**src/rtl/reg_alu_engine.sv**
```systemverilog
// Register-file ALU engine: single-issue instructions, one-cycle ALU ops and a
// WIDTH-cycle shift-add multiplier, with a combinational observation read port.
`timescale 1ns/1ps
module reg_alu_engine #(
   parameter int WIDTH = 16,
   parameter int NREG  = 8,
   localparam int AW   = $clog2(NREG),
   localparam int SW   = $clog2(WIDTH)
) (
   input  logic             clk,
   input  logic             rst,
   input  logic             instr_valid,
   output logic             instr_ready,
   input  logic [3:0]       opcode,
   input  logic [AW-1:0]    src1,
   input  logic [AW-1:0]    src2,
   input  logic [AW-1:0]    dest,
   input  logic [WIDTH-1:0] imm,
   output logic             done,
   output logic [WIDTH-1:0] result,
   output logic             zero,
   output logic             carry,
   output logic             err,
   input  logic [AW-1:0]    rd_addr,
   output logic [WIDTH-1:0] rd_data
);

   localparam logic [3:0] OP_NOP  = 4'd0;
   localparam logic [3:0] OP_ADD  = 4'd1;
   localparam logic [3:0] OP_SUB  = 4'd2;
   localparam logic [3:0] OP_AND  = 4'd3;
   localparam logic [3:0] OP_OR   = 4'd4;
   localparam logic [3:0] OP_XOR  = 4'd5;
   localparam logic [3:0] OP_NOT  = 4'd6;
   localparam logic [3:0] OP_SHL  = 4'd7;
   localparam logic [3:0] OP_SHR  = 4'd8;
   localparam logic [3:0] OP_LDI  = 4'd9;
   localparam logic [3:0] OP_MOV  = 4'd10;
   localparam logic [3:0] OP_MUL  = 4'd11;

   typedef enum logic [1:0] {S_IDLE, S_MUL, S_DONE} state_e;

   state_e state_q, state_d;

   logic [WIDTH-1:0] regs_q [NREG];
   logic [WIDTH-1:0] op_a, op_b;
   logic [WIDTH:0]   add_ext, sub_ext;
   logic [WIDTH-1:0] alu_res;
   logic             alu_carry, alu_wr, illegal;
   logic             accept;

   logic [WIDTH-1:0] acc_q, mcand_q, mplier_q, mul_sum;
   logic [SW-1:0]    cnt_q;
   logic [AW-1:0]    dest_q;
   logic             mul_last;

   logic             wr_en;
   logic [AW-1:0]    wr_addr;
   logic [WIDTH-1:0] wr_data;

   logic [WIDTH-1:0] result_q;
   logic             zero_q, carry_q, err_q;

   // ---------------- FSM ----------------
   always_ff @(posedge clk or posedge rst) begin
      if (rst) state_q <= S_IDLE;
      else     state_q <= state_d;
   end

   always_comb begin
      state_d = state_q;
      unique case (state_q)
         S_IDLE:  if (accept) state_d = (opcode == OP_MUL) ? S_MUL : S_DONE;
         S_MUL:   if (mul_last) state_d = S_DONE;
         S_DONE:  state_d = S_IDLE;
         default: state_d = S_IDLE;
      endcase
   end

   // done decodes straight from state so an async reset kills the pulse at once
   always_comb begin
      instr_ready = (state_q == S_IDLE);
      done        = (state_q == S_DONE);
   end

   assign accept = instr_valid & instr_ready;

   // ---------------- ALU ----------------
   assign op_a    = regs_q[src1];
   assign op_b    = regs_q[src2];
   assign add_ext = {1'b0, op_a} + {1'b0, op_b};
   assign sub_ext = {1'b0, op_a} - {1'b0, op_b};

   always_comb begin
      alu_res   = '0;
      alu_carry = 1'b0;
      alu_wr    = 1'b1;
      illegal   = 1'b0;
      unique case (opcode)
         OP_NOP:  alu_wr = 1'b0;
         OP_ADD:  {alu_carry, alu_res} = add_ext;
         OP_SUB:  {alu_carry, alu_res} = sub_ext;
         OP_AND:  alu_res = op_a & op_b;
         OP_OR:   alu_res = op_a | op_b;
         OP_XOR:  alu_res = op_a ^ op_b;
         OP_NOT:  alu_res = ~op_a;
         OP_SHL:  alu_res = op_a << op_b[SW-1:0];
         OP_SHR:  alu_res = op_a >> op_b[SW-1:0];
         OP_LDI:  alu_res = imm;
         OP_MOV:  alu_res = op_a;
         OP_MUL:  alu_wr  = 1'b0;
         default: begin
            alu_wr  = 1'b0;
            illegal = 1'b1;
         end
      endcase
   end

   // ---------------- shift-add multiplier ----------------
   assign mul_sum  = acc_q + (mplier_q[0] ? mcand_q : '0);
   assign mul_last = (state_q == S_MUL) && (cnt_q == SW'(WIDTH - 1));

   always_ff @(posedge clk or posedge rst) begin
      if (rst) begin
         acc_q    <= '0;
         mcand_q  <= '0;
         mplier_q <= '0;
         cnt_q    <= '0;
         dest_q   <= '0;
      end else if (accept && opcode == OP_MUL) begin
         acc_q    <= '0;
         mcand_q  <= op_a;
         mplier_q <= op_b;
         cnt_q    <= '0;
         dest_q   <= dest;
      end else if (state_q == S_MUL) begin
         acc_q    <= mul_sum;
         mcand_q  <= mcand_q << 1;
         mplier_q <= mplier_q >> 1;
         cnt_q    <= cnt_q + SW'(1);
      end
   end

   // ---------------- register file ----------------
   always_comb begin
      wr_en   = 1'b0;
      wr_addr = dest;
      wr_data = alu_res;
      if (accept && alu_wr) begin
         wr_en = 1'b1;
      end else if (mul_last) begin
         wr_en   = 1'b1;
         wr_addr = dest_q;
         wr_data = mul_sum;
      end
   end

   // R0 is never written, so it holds its reset value of zero
   always_ff @(posedge clk or posedge rst) begin
      if (rst) begin
         for (int i = 0; i < NREG; i++) regs_q[i] <= '0;
      end else if (wr_en && wr_addr != '0) begin
         regs_q[wr_addr] <= wr_data;
      end
   end

   assign rd_data = regs_q[rd_addr];

   // ---------------- result / flags ----------------
   always_ff @(posedge clk or posedge rst) begin
      if (rst) begin
         result_q <= '0;
         zero_q   <= 1'b0;
         carry_q  <= 1'b0;
         err_q    <= 1'b0;
      end else begin
         if (accept) begin
            err_q <= illegal;
            if (alu_wr) begin
               result_q <= alu_res;
               zero_q   <= (alu_res == '0);
               carry_q  <= alu_carry;
            end
         end
         if (mul_last) begin
            result_q <= mul_sum;
            zero_q   <= (mul_sum == '0);
            carry_q  <= 1'b0;
         end
      end
   end

   assign result = result_q;
   assign zero   = zero_q;
   assign carry  = carry_q;
   assign err    = err_q;

endmodule
```
**config.mk**
```make
export PLATFORM = asap7
export DESIGN_NAME = reg_alu_engine
export DESIGN_NICKNAME = d
export VERILOG_FILES = /design/src/rtl/reg_alu_engine.sv
export SDC_FILE = /design/constraint.sdc
export NUM_CORES = 1
export LEC_CHECK = 0
export ABC_AREA = 1
export BUFFER_PORTS_ARGS = -buffer_cell BUFx2_ASAP7_75t_R
export CAP_MARGIN = 20
export CORE_MARGIN = 1
export CORE_UTILIZATION = 50
export CORNER = TC
export DETAILED_ROUTE_END_ITERATION = 7
export PLACE_DENSITY_LB_ADDON = 0.05
export SLEW_MARGIN = 20
export SYNTH_ARGS = -nofsm -noshare
export SYNTH_HDL_FRONTEND = slang
export SYNTH_SLANG_ARGS = --single-unit
```
**constraint.sdc**
```tcl
# times in ps, capacitances in fF
create_clock -name clk -period 860 [get_ports clk]
set_input_delay 86 -clock clk [delete_from_list [all_inputs] [get_ports clk]]
set_output_delay 86 -clock clk [all_outputs]
set_load 1 [all_outputs]
```
# Yosys cells after proc, flatten, opt, wreduce, memory -nomap -nowiden
# Index checks and enable logic that the tools add are counted.
[totals]
in_bits = 35
elab_cells = 115
reg_bits = 204
out_inout_bits = 37
[op_classes]
addsub = 4
bitwise_logic = 9
magnitude_cmp = 5
n_shift = 2
eq_ne = 16
reduce_logical = 17
n_mux = 44
[ops]
columns = ["cell", "count"]
rows = [
  ["16-bit two-way mux", 19],
  ["16-bit case mux with 10 select lines", 1],
  ["16-bit binary-select mux with 3-bit select", 3],
  ["128-bit bitwise mux", 1],
  ["16-bit demux with 3-bit select", 1],
  ["16-bit logical NOT", 2],
  ["4-bit equality test (second input constant)", 5],
  ["16-bit by 16-bit adder with 17-bit output", 1],
  ["16-bit by 16-bit subtractor with 17-bit output", 1],
  ["16-bit adder", 1],
  ["16-bit bitwise AND", 1],
  ["4-bit by 3-bit equality test with 1-bit output (second input constant)", 4],
  ["4-bit >= comparator (second input constant)", 4],
  ["16-bit inverter", 1],
  ["3-bit inverter with 4-bit output", 4],
  ["16-bit OR", 1],
  ["16-bit by 4-bit << shifter with 16-bit output", 1],
  ["16-bit by 4-bit right shift with 16-bit output", 1],
  ["16-bit XOR", 1],
  ["12-bit OR reduction", 1],
  ["1-bit two-way mux", 10],
  ["10-bit OR reduction", 1],
  ["4-bit by 2-bit equality test with 1-bit output (second input constant)", 2],
  ["4-bit two-way mux", 2],
  ["other kinds (18)", 28],
]

# Longest topological paths before layout
# Gate-level depths: netlist (run 1).
[logic_depth]
depth_word = 11
ltp_mapped = 29
mapped_depth_nobuf = 26

# Worst setup path before layout (run 1)
# OpenSTA, ideal clock, no wires.
[synth_path]
path_type = "register to register"
start = "register mplier_q[0]"
end = "register zero_q (netlist: zero)"
arrival_time_ps = 664.9
slack_ps = 173.0
stages_incl_launch_ff = 30
period_less_slack_ps = 687.0
path_buffers = 3
t_required_ps = 837.9
setup_time_ps = 22.1
cell_sequence = "DFFASRHQNx1 -> BUFx2 -> INVx1 -> BUFx2 -> BUFx2 -> NAND2x1 -> FAx1 -> INVx1 -> FAx1 -> INVx1 -> NAND2x1 -> AO21x1 -> NAND2x1 -> AND3x1 -> NOR2x1 -> AOI21x1 -> OAI21x1 -> NAND2x1 -> AND2x2 -> INVx1 -> FAx1 -> AND3x1 -> AND5x1 -> AND3x1 -> NAND2x1 -> NOR2x1 -> NAND3x1 -> NOR3x1 -> AOI21x1 -> AOI21x1"
[synth_via]
elab_chain_cells = 4
[synth_lines]
columns = ["item", "line_no", "text"]
rows = [
  ["start: declaration", "52", "logic [WIDTH-1:0] acc_q, mcand_q, mplier_q, mul_sum;"],
  ["start signal: assignment", "133", "mplier_q <= op_b;"],
  ["start signal: assignment", "139", "mplier_q <= mplier_q >> 1;"],
  ["16-bit two-way mux", "120", "assign mul_sum = acc_q + (mplier_q[0] ? mcand_q : '0);"],
  ["16-bit adder", "120", ""],
  ["16-bit logical NOT", "187", "zero_q <= (mul_sum == '0);"],
  ["1-bit two-way mux", "185", "if (mul_last) begin"],
  ["end signal: assignment", "181", "zero_q <= (alu_res == '0);"],
  ["end signal: assignment", "187", ""],
  ["end: declaration", "62", "logic zero_q, carry_q, err_q;"],
]
# No other way between the ends.
# A chain may end at the register's enable or synchronous reset.

# Final worst setup path (run 1)
# Ends and elaborated chain as after synthesis.

==> results of run 1 <==
-- power groups by stage --
stage	combinational [mW]	clock, mW	sequential [mW]
3_3_place_gp	0.683	0	0.378
5_1_grt	0.725	0.289	0.378
2_1_floorplan	0.597	0	0.368
6_report	0.698	0.278	0.374
4_1_cts	0.689	0.280	0.374
3_5_place_dp	0.687	0	0.378
-- worst max-delay path: cells and delay by family, from the launching register on --
kind	cells	cell delay, ps
adder cells (fa/ha/maj)	3	108
AO/OA/AOI/OAI	5	93
AND/OR/NAND/NOR	15	330
flip-flops	1	99
buffers and inverters	3	60
-- sequential cells by signal (all words and copies together) (netlist names) --
register	flops
acc_q	16
carry	1
cnt_q	4
dest_q	3
err	1
mcand_q	16
mplier_q	16
regs_q	112
result	16
state_q	2
zero	1
-- cells by family (layout without fill, tap and decap cells) --
group	Yosys count	in the layout	synth area share [%]
adder cells (fa/ha/maj)	7	7	0.475
buffers and inverters	446	433	9.19
XOR/XNOR	34	34	1.91
other	1	188	0.0153
AO/OA/AOI/OAI	925	925	35.5
flip-flops	188	188	25.0
AND/OR/NAND/NOR	868	868	27.9
-- layer usage --
metal	GRT usage, %	routed length (microns)	vias to the layer above
M1	-	-	8295
M2	36.1	3100	13400
M3	32.4	4360	1726
M4	3.74	1010	146
M5	2.51	159	0
M6	0	0	0
M7	0	0	-
-- worst paths after layout --
| check | to | slack [ps] | cells past startpoint | from |
|---|---|---|---|---|
| max | zero | 146 | 26 | mplier_q[0] |
| min | result[1] | 17 | 2 | rst |
| max reg2reg | zero | 146 | 26 | mplier_q[0] |
| min reg2reg | carry | 57 | 1 | carry |
| max in group asynchronous | mplier_q[2] | 601 | 5 | rst |
| min in group clk | dest_q[2] | 23 | 2 | dest[2] |
-- through the flow --
step	setup slack, ps	instance area, sq um	instances	utilization [%]	power [mW]
final	146	303	2819	53.5	1.35
after global routing	110	303	2819	53.5	1.39
after CTS	148	301	2815	53.3	1.34
after detailed placement	121	294	2783	51.9	1.07
after global placement	127	293	2781	51.9	1.06
after floorplan	173	293	2656	-	0.965
-- cells in the mapped netlist (30+ instances only) --
cell	instances	area (sq um)
AND2x2	139	12.2
AO32x1	49	5.72
AND3x1	50	4.37
AOI21x1	235	27.4
INVx1	288	12.6
DFFASRHQNx1	188	71.3
BUFx2	98	7.14
BUFx3	30	2.62
OA21x2	33	3.37
NAND2x1	227	19.9
NOR2x1	375	32.8
AO21x1	287	25.1
OAI21x1	244	28.5
-- final cells by class --
class,count,area share (%)
tap,176,1.70
timing repair buffer,106,3.11
clock inverter,11,0.597
inverter,295,4.35
clock buffer,21,1.96
sequential,188,23.5
multi-input combinational,1834,62.0
tie,188,2.72
==> reports/summary.txt, run 1 <==
Final HPWL from detailed placement = 6190 microns
Largest net degree at the start of global routing = 126
DR vias/cell = 8.35
Status = complete, no violations
Worst hold-check path type = in2async
Grt total ovfl = 0
Core area = 566 sq um
Worst Path Arrival = 778 ps
Initial Util = 50.4%
Setup total negative slack = 0 ps
Slew @ Worst Pin = 238 ps
Gr usage total = 15.4%
Share of layout cells above drive strength 1 = 15.1%
Cell Area, Synth = 285 sq um
CTS tree = done
Register share of total power = 27.7%
Vias in the first global route = 20200
Most used DFF post-synth = DFFASRHQNx1
DRT iter0 DRCs = 461
Period minus WS final = 714 ps
Most frequent cells in the layout = NOR2x1, AO21x1, INVx1
Final setup fails = 0
Routed vias = 23500
DIE WIDTH = 25.9 microns
WHS = 17.2 ps
Max clock buf depth = 2
H-tree levels = 4
Cts repair resizes = 0
Final WL = 8620 microns
TritonRoute pass-1 iters = 4
IO Port Bufs = 71
CTS sink count = 188
CP max stage cell = DFFASRHQNx1
Critical Path RT = 923 ps
Static leakage = 215 nW
Number of distinct library cells after synthesis = 44
Post-CTS Setup Bufs = 0
Startpoint types = flip-flop
F_max = 1400 MHz
PD cells = 4460 nW/um^2
CP most frequent cell = NAND2x1
Slew HR = 25.8%
Fill count = 3203
CTS Hold Bufs = 0
Async S/R FF share, synth = 100%
Internal Dissipation = 0.721 mW
Worst Path Class, Setup = reg2reg
Clock Power Share = 20.6%
I/O pin total = 72
Synth Instances = 2469
Clock Pin Slew Worst Setup and Hold Paths = 15 ps
Worst setup EP type = flip-flop
Routed length per instance = 3.06 microns
Root buf cell = BUFx8
Total die area = 670 sq um
Max VDD drop = 0.00182 V
Seq cells post-synth = 188
Reg area = 71.3 sq um
Comb power frac = 51.7%
NetSw = 0.628 mW
DR DRC count = 0
Area of the multi-input gates = 188 sq um
Critical Path Max Stage Delay = 99 ps
Leading cell type in the layout, fill and taps excluded = NOR2x1
CP max FO = 9
Row Count = 88
Worst-Skew Late Latency = 91 ps
Seq/Total Area, Yosys = 25.0%
GPL Wtd Cong = 0.644
Final antenna-violating net count = 0
Hold Vio Cnt, Final = 0
Net Sw Frac = 46.6%
Die H = 25.9 microns
Number of buffers created by CTS = 17
# Max-Cap Violations = 0
Syn Area/Cell = 0.116 sq um
Area grow syn2layout = 6.11%
Max Clock Skew = 14.1 ps
First-pass GRT wire length = 12500 microns
Max-slew violations = 0
Nets = 2671
Tcrit/Tclk final = 83.1%
RSZ-0062 raised after global routing = no
Diode count = 0
Ys Warns = 1
Note: power is estimated with default switching activity, not from simulation.
==> inputs of run 2 (changes only) <==
==> constraint.sdc (replaced) <==
# times in ps, capacitances in fF
create_clock -name clk -period 660 [get_ports clk]
set_input_delay 66 -clock clk [delete_from_list [all_inputs] [get_ports clk]]
set_output_delay 66 -clock clk [all_outputs]
set_load 1 [all_outputs]
==> reports/summary.txt, run 2 (synthesized netlist as in run 1, its figures left out) <==
Largest net degree at the start of global routing = 82 (-35%)
PD cells = 5770 nW/um^2 (+29%)
RSZ-0062 raised after global routing = no
Leading cell type in the layout, fill and taps excluded = NOR2x1
Max Clock Skew = 15.2 ps (+1.16 ps)
Final WL = 8490 microns (-1.5%)
Share of layout cells above drive strength 1 = 16.0% (+0.95 points)
Setup total negative slack = 0 ps (unchanged)
Core area = 566 sq um (unchanged)
Root buf cell = BUFx8
Worst Path Arrival = 695 ps (-83 ps)
Cts repair resizes = 0 (unchanged)
Total power = 1.76 mW (+30%)
Slew HR = 22.6% (-3.2 points)
Worst Path Class, Setup = reg2reg
Top reg by flops = regs_q
Startpoint types = flip-flop
Final setup fails = 0 (unchanged)
Worst hold-check path type = in2async
DR DRC count = 0 (unchanged)
DIE WIDTH = 25.9 microns (unchanged)
Nets = 2702 (+1.2%)
Status = complete, no violations
Vias in the first global route = 20400 (+0.98%)
Most frequent cells in the layout = NOR2x1, AO21x1, INVx1
Routed length per instance = 2.98 microns (-2.5%)
Die H = 25.9 microns (unchanged)
TritonRoute pass-1 iters = 4 (unchanged)
H-tree levels = 4 (unchanged)
Total die area = 670 sq um (unchanged)
Worst-Skew Late Latency = 91 ps (about the same)
Gr usage total = 15.1% (-0.25 points)
CTS tree = done
Static leakage = 217 nW (+1.3%)
Hold Vio Cnt, Final = 0 (unchanged)
First-pass GRT wire length = 12400 microns (-0.47%)
GPL Wtd Cong = 0.633 (-1.7%)
Fill count = 3190 (-0.41%)
CTS sink count = 188 (unchanged)
Row Count = 88 (unchanged)
Diode count = 0 (unchanged)
Worst setup margin = 28.7 ps (-117 ps)
Number of buffers created by CTS = 17 (unchanged)
Clock Pin Slew Worst Setup and Hold Paths = 19 ps (+4 ps)
Worst setup EP type = flip-flop
Area grow syn2layout = 6.97%
IO Port Bufs = 71 (unchanged)
Max clock buf depth = 2 (unchanged)
Post-layout util = 53.9% (+0.43 points)
DR vias/cell = 8.31 (-0.51%)
I/O pin total = 72 (unchanged)
Critical Path RT = 724 ps (-200 ps)
Max VDD drop = 0.00236 V (+29%)
Period minus WS final = 631 ps (-83.1 ps)
CP max FO = 3 (-6)
Max FFs per register = 112 (unchanged)
Tcrit/Tclk final = 95.6% (+13 points)
F_max = 1580 MHz (+13%)
Slew @ Worst Pin = 248 ps (+10.2 ps)
DRT iter0 DRCs = 437 (-5.2%)
WHS = 13.2 ps (-4.01 ps)
Final antenna-violating net count = 0 (unchanged)
Grt total ovfl = 0 (unchanged)
Routed vias = 23700 (+0.55%)
Pre-CTS setup slack = 24.4 ps (-96.8 ps)
Final HPWL from detailed placement = 6330 microns (+2.2%)
Max-slew violations = 0 (unchanged)
Initial Util = 50.4% (unchanged)
# Max-Cap Violations = 0 (unchanged)
## run 2: worst paths after layout
check,start,to,slack (ps),cells past startpoint
hold / removal,rst,regs_q[104],13,3
max in group asynchronous,rst,result[15],460,4
setup / recovery,mplier_q[0],zero,29,26
hold reg to reg,carry,carry,57,1
setup reg to reg,mplier_q[0],zero,29,26
min in group clk,opcode[2],err,17,3
## run 2: power by group
group | internal (mW) | switching, mW
sequential | 0.406 | 0.0811
combinational | 0.339 | 0.580
clock | 0.192 | 0.161
## run 2: layer usage
metal / wire (microns) / track usage, % / part of all wire, %
M2: 3120 / 35.9 / 37
M3: 4290 / 31.7 / 51
M4: 896 / 3.25 / 11
M5: 181 / 2.66 / 2.1
M6: 0 / 0 / 0
M7: 0 / 0 / 0
## run 2: repair_timing
item / CTS / global route
setup buffers: 0 / 2
setup endpoints to repair: 0 / 1
hold buffers: 2 / 2
hold endpoints to repair: 2 / 2
## run 2: stage by stage
step                      instance area [sq um]  cells
final                                       305   2849
after global placement                      296   2808
after floorplan                             294   2656
after CTS                                   304   2843
after detailed placement                    297   2810
after global routing                        305   2849
## run 2: layout make-up
| type | count | area [sq um] | share of cell area, % |
|---|---|---|---|
| Multi-Input combinational cell | 1834 | 188 | 61.5 |
| Sequential cell | 188 | 71.3 | 23.4 |
| Inverter | 295 | 13.2 | 4.32 |
| Timing Repair Buffer | 137 | 11.9 | 3.89 |
| Tie cell | 188 | 8.22 | 2.70 |
| Clock buffer | 20 | 5.63 | 1.84 |
| Tap cell | 176 | 5.13 | 1.68 |
| Clock inverter | 11 | 2.08 | 0.683 |
## run 2: critical path, stage by stage, from the launching register on
cell         delay (ps)
DFFASRHQNx1          67
INVx1                18
NAND2x1              22
FAx1                 27
INVx1                21
FAx1                 21
INVx1                19
NAND2x1              10
AO21x1               27
NAND2x1              13
AND3x1               26
NOR2x1               15
AOI21x1              20
OAI21x1              17
NAND2x1              16
AND2x2               22
INVx1                12
FAx1                 49
AND3x1               32
AND5x1               41
AND3x1               28
NAND2x1              11
NOR2x1               14
NAND3x1              13
NOR3x1               14
AOI21x1              14
AOI21x1              14
